[config.mk]
export PLATFORM = ihp-sg13g2
export DESIGN_NAME = pga_serial_rx
export DESIGN_NICKNAME = d
export VERILOG_FILES = /design/src/rtl/pga_serial_rx.sv
export SDC_FILE = /design/constraint.sdc
export NUM_CORES = 1
export LEC_CHECK = 0
export BUFFER_PORTS_ARGS = -buffer_cell sg13g2_buf_2
export CELL_PAD_IN_SITES_DETAIL_PLACEMENT = 0
export CELL_PAD_IN_SITES_GLOBAL_PLACEMENT = 1
export CORE_UTILIZATION = 45
export CTS_BUF_LIST = sg13g2_buf_16
export DETAILED_ROUTE_END_ITERATION = 16
export PLACE_DENSITY_LB_ADDON = 0.15
export SLEW_MARGIN = 20
export SYNTH_ARGS = -nofsm -noshare
export SYNTH_HDL_FRONTEND = slang
export SYNTH_SLANG_ARGS = --single-unit
export TNS_END_PERCENT = 50
[constraint.sdc]
create_clock -name clk25 -period 3.1 [get_ports clk25]
set_input_delay 0.62 -clock clk25 [delete_from_list [all_inputs] [get_ports clk25]]
set_output_delay 0.62 -clock clk25 [all_outputs]
set_load 0.1 [all_outputs]
[src/rtl/pga_serial_rx.sv]
// Receive-side decoder for the two-wire PGA serial link: synchronises pga_clk/pga_dat,
// frames 10-bit commands, checks sync/parity/opcode and holds the decoded PGA state.
module pga_serial_rx #(
   parameter int unsigned IDLE_TIMEOUT = 64,
   parameter int unsigned TO_WIDTH     = 7
) (
   input  logic       clk25,
   input  logic       wb_rst_n,
   input  logic       pga_dat,
   input  logic       pga_clk,
   output logic [4:0] offset_out,
   output logic [3:0] gain_out,
   output logic       measure_mode,
   output logic       vos_strobe,
   output logic       gain_strobe,
   output logic       measure_strobe,
   output logic       frame_err,
   output logic [1:0] err_code
);

   typedef enum logic [1:0] {StIdle, StShift, StCheck, StDrain} state_e;

   localparam logic [TO_WIDTH-1:0] ToLast = TO_WIDTH'(IDLE_TIMEOUT - 1);

   state_e              state_q, state_d;
   logic [1:0]          clk_sync_q, dat_sync_q;
   logic                clk_prev_q;
   logic [9:0]          shift_q, shift_d;
   logic [3:0]          count_q, count_d;
   logic [TO_WIDTH-1:0] to_q, to_d;
   logic [4:0]          offset_q, offset_d;
   logic [3:0]          gain_q, gain_d;
   logic                measure_q, measure_d;
   logic                vos_stb_q, vos_stb_d;
   logic                gain_stb_q, gain_stb_d;
   logic                meas_stb_q, meas_stb_d;
   logic                err_q, err_d;
   logic [1:0]          err_code_q, err_code_d;

   logic bit_edge, bit_in, to_last, bad_sync, bad_parity, bad_op, frame_bad;

   assign bit_edge   = clk_sync_q[1] & ~clk_prev_q;
   assign bit_in     = dat_sync_q[1];
   assign to_last    = (to_q == ToLast);
   // shift_q layout: [9:8] sync, [7:6] op, [5:1] payload, [0] parity
   assign bad_sync   = (shift_q[9:8] != 2'b10);
   assign bad_parity = ^shift_q[7:0];
   assign bad_op     = (shift_q[7:6] == 2'b00);
   assign frame_bad  = bad_sync | bad_parity | bad_op;

   always_comb begin
      state_d    = state_q;
      shift_d    = shift_q;
      count_d    = count_q;
      to_d       = to_q;
      offset_d   = offset_q;
      gain_d     = gain_q;
      measure_d  = measure_q;
      err_code_d = err_code_q;
      vos_stb_d  = 1'b0;
      gain_stb_d = 1'b0;
      meas_stb_d = 1'b0;
      err_d      = 1'b0;

      unique case (state_q)
         StIdle: begin
            to_d = '0;
            if (bit_edge) begin
               shift_d = {9'd0, bit_in};
               count_d = 4'd1;
               state_d = StShift;
            end
         end
         StShift: begin
            if (bit_edge) begin
               shift_d = {shift_q[8:0], bit_in};
               count_d = count_q + 4'd1;
               to_d    = '0;
               if (count_q == 4'd9) state_d = StCheck;
            end else if (to_last) begin
               err_d      = 1'b1;
               err_code_d = 2'b11;
               count_d    = 4'd0;
               to_d       = '0;
               state_d    = StIdle;
            end else begin
               to_d = to_q + TO_WIDTH'(1);
            end
         end
         StCheck: begin
            count_d = 4'd0;
            to_d    = '0;
            if (frame_bad) begin
               err_d = 1'b1;
               if (bad_sync)        err_code_d = 2'b01;
               else if (bad_parity) err_code_d = 2'b10;
               else                 err_code_d = 2'b00;
               state_d = StDrain;
            end else begin
               unique case (shift_q[7:6])
                  2'b01: begin
                     vos_stb_d = 1'b1;
                     offset_d  = shift_q[5:1];
                     measure_d = 1'b0;
                  end
                  2'b10: begin
                     gain_stb_d = 1'b1;
                     gain_d     = shift_q[4:1];
                     measure_d  = 1'b0;
                  end
                  default: begin
                     meas_stb_d = 1'b1;
                     measure_d  = 1'b1;
                  end
               endcase
               // An edge here already belongs to the next frame.
               if (bit_edge) begin
                  shift_d = {9'd0, bit_in};
                  count_d = 4'd1;
                  state_d = StShift;
               end else begin
                  state_d = StIdle;
               end
            end
         end
         StDrain: begin
            if (bit_edge) begin
               to_d = '0;
            end else if (to_last) begin
               to_d    = '0;
               state_d = StIdle;
            end else begin
               to_d = to_q + TO_WIDTH'(1);
            end
         end
         default: state_d = StIdle;
      endcase
   end

   always_ff @(posedge clk25) begin
      if (!wb_rst_n) begin
         state_q    <= StIdle;
         clk_sync_q <= 2'b00;
         dat_sync_q <= 2'b00;
         clk_prev_q <= 1'b0;
         shift_q    <= '0;
         count_q    <= '0;
         to_q       <= '0;
         offset_q   <= '0;
         gain_q     <= '0;
         measure_q  <= 1'b0;
         vos_stb_q  <= 1'b0;
         gain_stb_q <= 1'b0;
         meas_stb_q <= 1'b0;
         err_q      <= 1'b0;
         err_code_q <= 2'b00;
      end else begin
         state_q    <= state_d;
         clk_sync_q <= {clk_sync_q[0], pga_clk};
         dat_sync_q <= {dat_sync_q[0], pga_dat};
         clk_prev_q <= clk_sync_q[1];
         shift_q    <= shift_d;
         count_q    <= count_d;
         to_q       <= to_d;
         offset_q   <= offset_d;
         gain_q     <= gain_d;
         measure_q  <= measure_d;
         vos_stb_q  <= vos_stb_d;
         gain_stb_q <= gain_stb_d;
         meas_stb_q <= meas_stb_d;
         err_q      <= err_d;
         err_code_q <= err_code_d;
      end
   end

   assign offset_out     = offset_q;
   assign gain_out       = gain_q;
   assign measure_mode   = measure_q;
   assign vos_strobe     = vos_stb_q;
   assign gain_strobe    = gain_stb_q;
   assign measure_strobe = meas_stb_q;
   assign frame_err      = err_q;
   assign err_code       = err_code_q;

endmodule

==> results of run 1 <==
worst max path at each step:
stage                          start       endpoint  cells after the start
after floorplan           shift_q[6]     shift_q[0]                      6
after global placement    shift_q[7]  offset_out[2]                      5
after detailed placement  shift_q[7]  offset_out[2]                      5
after CTS                 shift_q[7]  offset_out[0]                      5
after global routing      shift_q[7]  offset_out[2]                      5
final                     shift_q[7]  offset_out[2]                      5
state kept, by name, summed over array words and instances (netlist names), 4 cells and up:
register    cells
count_q         4
gain_out        4
offset_out      5
shift_q        10
to_q            7
cell type report:
cell class                 instances  area share
inverter                           6     0.00680
clock buffer                       9      0.0850
multi-input combinational        162       0.337
sequential                        44       0.449
clock inverter                     4     0.00453
timing repair buffer              29      0.0510
tie                               44      0.0665
metrics by stage:
stage | utilization | instances | total power [W]
finish | 0.571 | 298 | 0.00140
global route | 0.571 | 298 | 0.00144
CTS | 0.571 | 298 | 0.00141
detailed placement | 0.520 | 285 | 0.000809
global placement | 0.520 | 285 | 0.000809
floorplan | - | 265 | 0.000802
worst reg2reg max path, stage by stage, from the launching register on:
cell      delay [ps]
dfrbpq_1         230
xnor2_1          140
xnor2_1          160
xor2_1           300
nand4_1          470
mux2_1           220
cells in the final DEF, fill, tap and decap left out:
cell / instances
a221oi_1: 3
and4_1: 1
nand3b_1: 2
xor2_1: 4
nor4_1: 2
o21ai_1: 16
nor3_1: 5
xnor2_1: 9
nand3_1: 6
a21o_1: 3
a21oi_1: 9
nor2b_1: 10
tiehi: 44
buf_1: 10
nand2b_1: 4
buf_16: 9
buf_2: 19
nor2_1: 18
and3_1: 1
inv_1: 10
or2_1: 5
mux2_1: 11
nand2_1: 24
nand4_1: 5
and2_1: 24
dfrbpq_1: 44
cell families after synthesis:
kind of cell	count (synthesis)	synth area share
compound gates	31	0.0788
xor+xnor	13	0.0482
simple gates	107	0.236
flops	44	0.551
other cells	1	0.00186
mux	11	0.0510
buf+inv	15	0.0329
routing by layer:
layer | wire length, µm | track usage | part of all wire | up-vias
Metal1 | - | - | - | 886
Metal2 | 3000 | 0.129 | 0.52 | 676
Metal3 | 2720 | 0.0879 | 0.47 | 8
Metal4 | 48 | 0 | 0.0083 | 0
Metal5 | 0 | 0 | 0 | -
power breakdown:
group | total [W] | switching [W] | internal (W)
Combinational | 0.0000264 | 0.0000190 | 0.00000731
Clock | 0.000601 | 0.000176 | 0.000425
Sequential | 0.000777 | 0.00000213 | 0.000775
Total | 0.00140 | 0.000197 | 0.00121
==> impl_metrics.csv, run 1 <==
group,metric,value,unit
status,outcome,"completed",
critical_path,r2r-end,"offset_out[2]",
grt,grt_pass1_wl,9470,µm
floorplanning,dieArea,16400,µm²
logic_synthesis,avgSynthCellArea,17.6,µm²
clock_network,cts_setup_buffers,0,
logic_synthesis,synthesis.area,3910,µm²
timing,setup_ws,1460,ps
layout,drive_gt1_frac,0.0940,
logic_synthesis,synth_ff_type,"dfrbpq_1",
timing,clock_skew,1.92,ps
critical_path,critical-path-top-delay-family,"XOR/XNOR gates",
logic_synthesis,yosysMostFrequentCell,"dfrbpq_1",
clock_network,clock_latency,160,ps
floorplanning,core,8400,µm²
logic_synthesis,synth.top_cell.area_share,0.551,
worst_hold_path,min_path_type,"reg -> reg",
timing,tns,0,ps
floorplanning,start_util,0.465,
placement,placed_cell_area,4370,µm²
timing,grt_setup_unrepaired,"no",
critical_path,cp.required,3140,ps
critical_path,slowest_stage,"nand4_1",
logic_synthesis,ys_types,26,
clock_network,cts_tree,"built",
worst_hold_path,holdPathStages,1,
placement,dp_slack,1450,ps
critical_path,r2r_slack,1460,ps
timing,hold_violations,0,
critical_path,critPathMaxStageDelay,470,ps
layout,fill_cells,464,
critical_path,cp-start-kind,"flip-flop",
clock_network,htreeDepth,3,
critical_path,critPathKind,"reg -> reg",
drt,vias_per_cell,5.27,
placement,dp_hpwl,4400,µm
drt,ant_nets,0,
clock_network,cts_num_sinks,44,
critical_path,cp_num_buf_inv,0,
timing,maxSlewHeadroom,0.822,
drt,wire_per_inst,19.3,µm
timing,period_share,0.529,
clock_network,cts_hold_buffers,0,
grt,antenna_found_initial,0,
layout,regArea,2160,µm²
drt,drt_iter0_markers,45,
placement,portBuffers,19,
floorplanning,ios,20,
placement,gp_congestion,0.454,
logic_synthesis,yosys-top-cells-area,"dfrbpq_1 55%, and2_1 5.6%, mux2_1 5.1%",
timing,setup_viol,0,
critical_path,critPathMaxFanout,8,
timing,drv_fanout,0,
layout,antenna_cells,0,
critical_path,timing.critical_path.mode_cell,"xnor2_1",
grt,grt_use_total,0.0530,
timing,fmax,0.610,GHz
floorplanning,die_w,128,µm
logic_synthesis,synth_top_area_cell,"dfrbpq_1",
clock_network,cts_resized,0,
grt,first_global_vias,1633,
timing,fin_crit,1640,ps
logic_synthesis,ys_ff_latch,44,
layout,multi_input_area,1620,µm²
logic_synthesis,netlist_instances,222,
layout,post-route-cell-area,4800,µm²
timing,slew_viol_final,0,
drt,wl,5770,µm
layout,final_nets,300,
critical_path,arrival,1680,ps
layout,area_delta_synth_final,22.8,%
critical_path,rr_worst_depth,5,
drt,dr.pass1.iters,4,
floorplanning,nWellTaps,0,
clock_network,cts.clk_slew.worst_paths,20,ps
clock_network,cts_buffers,9,
clock_network,cts.path.max_buffers,2,
power,cellPowerDensity,292,nW/µm²
worst_hold_path,hold_end,"clk_sync_q[1]",
clock_network,cts_root_buffer,"buf_16",
power,leakage,249,nW
worst_hold_path,hold_start,"clk_sync_q[0]",
floorplanning,die_h,128,µm
drt,drc,0,
run,cap_violations,0,
drt,vias,1570,
critical_path,r2r_start,"shift_q[7]",
logic_synthesis,ys_warn_count,1,
power,ir_drop,0.00517,V
grt,grt-ovfl-total,0,
logic_synthesis,yosysSeqAreaShare,0.551,
grt,grt_max_degree,9,
critical_path,endpoint_kind,"flip-flop",
timing,tightestPinTransition,447,ps
logic_synthesis,synth_commonest_cells,"44 x dfrbpq_1, 24 x and2_1, 24 x nand2_1",
floorplanning,rows,24,
timing,timing.hold.ws,261,ps
critical_path,crit_chain,"xnor2_1, xnor2_1, xor2_1, nand4_1, mux2_1",
(Power assumes the default switching activity.)
==> inputs of run 2 (changes only) <==
==> constraint.sdc (replaced) <==
create_clock -name clk25 -period 1.7 [get_ports clk25]
set_input_delay 0.34 -clock clk25 [delete_from_list [all_inputs] [get_ports clk25]]
set_output_delay 0.34 -clock clk25 [all_outputs]
set_load 0.1 [all_outputs]
==> impl_metrics.csv, run 2 (synthesis results as in run 1) <==
group,metric,value,unit
status,outcome,"completed",
layout,finalCoreUtilization,0.574,
worst_hold_path,min_path_type,"reg -> reg",
worst_hold_path,holdPathStages,1,
timing,tns,0,ps
timing,tightestPinTransition,339,ps
floorplanning,start_util,0.465,
power,clkPwrFrac,0.428,
critical_path,critPathMaxStageDelay,320,ps
clock_network,cts_num_sinks,44,
clock_network,cts_root_buffer,"buf_16",
critical_path,critPathMaxFanout,8,
critical_path,r2r-end,"shift_q[8]",
grt,grt_use_total,0.0542,
placement,portBuffers,19,
timing,timing.hold.ws,260,ps
layout,final_nets,303,
drt,wl,5920,µm
power,switching_share,0.141,
layout,drive_gt1_frac,0.0930,
drt,vias_per_cell,5.08,
timing,maxSlewHeadroom,0.865,
timing,drv_fanout,0,
power,netSwitchingPower,0.000361,W
placement,gp_congestion,0.453,
timing,fin_crit,1480,ps
critical_path,cp.required,1740,ps
floorplanning,ios,20,
clock_network,cts_buffers,9,
timing,clock_skew,3.56,ps
critical_path,rr_worst_depth,6,
floorplanning,die_w,128,µm
timing,hold_violations,0,
floorplanning,rows,24,
grt,grt_max_degree,9,
critical_path,slowest_stage,"xor2_1",
critical_path,cp-startpoint,"shift_q[6]",
timing,period_share,0.871,
power,ir_drop,0.00553,V
timing,fmax,0.675,GHz
layout,largest_reg_flops,10,
critical_path,crit_end,"shift_q[8]",
drt,drc,0,
layout,area_delta_synth_final,23.3,%
drt,ant_nets,0,
run,cap_violations,0,
critical_path,endpoint_kind,"flip-flop",
timing,setup_viol,0,
grt,first_global_vias,1647,
clock_network,clock_latency,160,ps
clock_network,cts_hold_buffers,0,
drt,drt_iter0_markers,75,
clock_network,cts.clk_slew.worst_paths,20,ps
floorplanning,nWellTaps,0,
critical_path,crit_chain,"xnor2_1, xnor2_1, xor2_1, a21o_1, buf_1, o21ai_1",
clock_network,cts_setup_buffers,0,
critical_path,timing.critical_path.mode_cell,"xnor2_1",
clock_network,cts.path.max_buffers,2,
floorplanning,die_h,128,µm
grt,grt_pass1_wl,9630,µm
clock_network,cts_resized,0,
critical_path,critPathKind,"reg -> reg",
power,cellPowerDensity,531,nW/µm²
critical_path,r2r_start,"shift_q[6]",
layout,final_cell_mix,"44 x dfrbpq_1, 44 x tiehi, 24 x nand2_1, 24 x and2_1, 19 x buf_2",
drt,wire_per_inst,19.7,µm
drt,dr.pass1.iters,4,
floorplanning,dieArea,16400,µm²
power,p_seq_frac,0.553,
critical_path,arrival,1520,ps
power,intPower,0.00220,W
layout,largest-register,"shift_q",
layout,antenna_cells,0,
placement,dp_hpwl,4540,µm
timing,grt_setup_unrepaired,"no",
timing,slew_viol_final,0,
critical_path,cp-start-kind,"flip-flop",
clock_network,cts_tree,"built",
grt,antenna_found_initial,0,
drt,vias,1530,
floorplanning,core,8400,µm²
critical_path,r2r_slack,220,ps
power,p_comb_frac,0.019,
layout,fill_cells,472,
power,leakage,246,nW
grt,grt-ovfl-total,0,
clock_network,htreeDepth,3,
[run 2: power groups by stage]
stage / clock, W / sequential, W / combinational [W]
6_report: 0.00110 / 0.00142 / 0.0000479
3_5_place_dp: 0 / 0.00143 / 0.0000468
2_1_floorplan: 0 / 0.00143 / 0.0000375
5_1_grt: 0.00116 / 0.00142 / 0.0000553
3_3_place_gp: 0 / 0.00143 / 0.0000473
4_1_cts: 0.00112 / 0.00142 / 0.0000469
[run 2: worst max-delay path: cells and delay by family, from the launching register on]
kind,cells,cell delay (ps)
XOR/XNOR,3,600
AO/OA/AOI/OAI,2,380
flip-flops,1,220
buffers and inverters,1,150
[run 2: layout make-up]
cell class | count | area [µm²] | share of cell area
Inverter | 6 | 32.7 | 0.00677
Tie cell | 44 | 319 | 0.0662
Timing Repair Buffer | 32 | 267 | 0.0553
Clock buffer | 9 | 408 | 0.0846
Clock inverter | 4 | 21.8 | 0.00451
Sequential cell | 44 | 2160 | 0.447
Multi-Input combinational cell | 162 | 1620 | 0.336
[run 2: stage by stage]
step           std cells  setup slack [ps]  total power [W]  cell area, µm²
2_1_floorplan        265               462          0.00146            4220
3_3_place_gp         288               268          0.00147            4390
3_5_place_dp         288               211          0.00147            4390
4_1_cts              301               215          0.00258            4820
5_1_grt              301              83.7          0.00263            4820
6_report             301               219          0.00256            4820
[run 2: how the worst min path moves through the flow]
stage                        from       endpoint  slack, ps
floorplan           clk_sync_q[0]  clk_sync_q[1]        250
detailed placement  clk_sync_q[0]  clk_sync_q[1]        260
global placement    clk_sync_q[0]  clk_sync_q[1]        250
CTS                 clk_sync_q[0]  clk_sync_q[1]        260
global route        clk_sync_q[0]  clk_sync_q[1]        260
finish              clk_sync_q[0]  clk_sync_q[1]        260
[run 2: metal layers]
metal   share of wire  track usage  vias to the layer above  wire length [µm]
Metal4          0.019            0                        0               110
Metal3           0.48       0.0943                        8              2860
Metal1              -            -                      890                 -
Metal2           0.50        0.126                      632              2950
Metal5              0            0                        -                 0
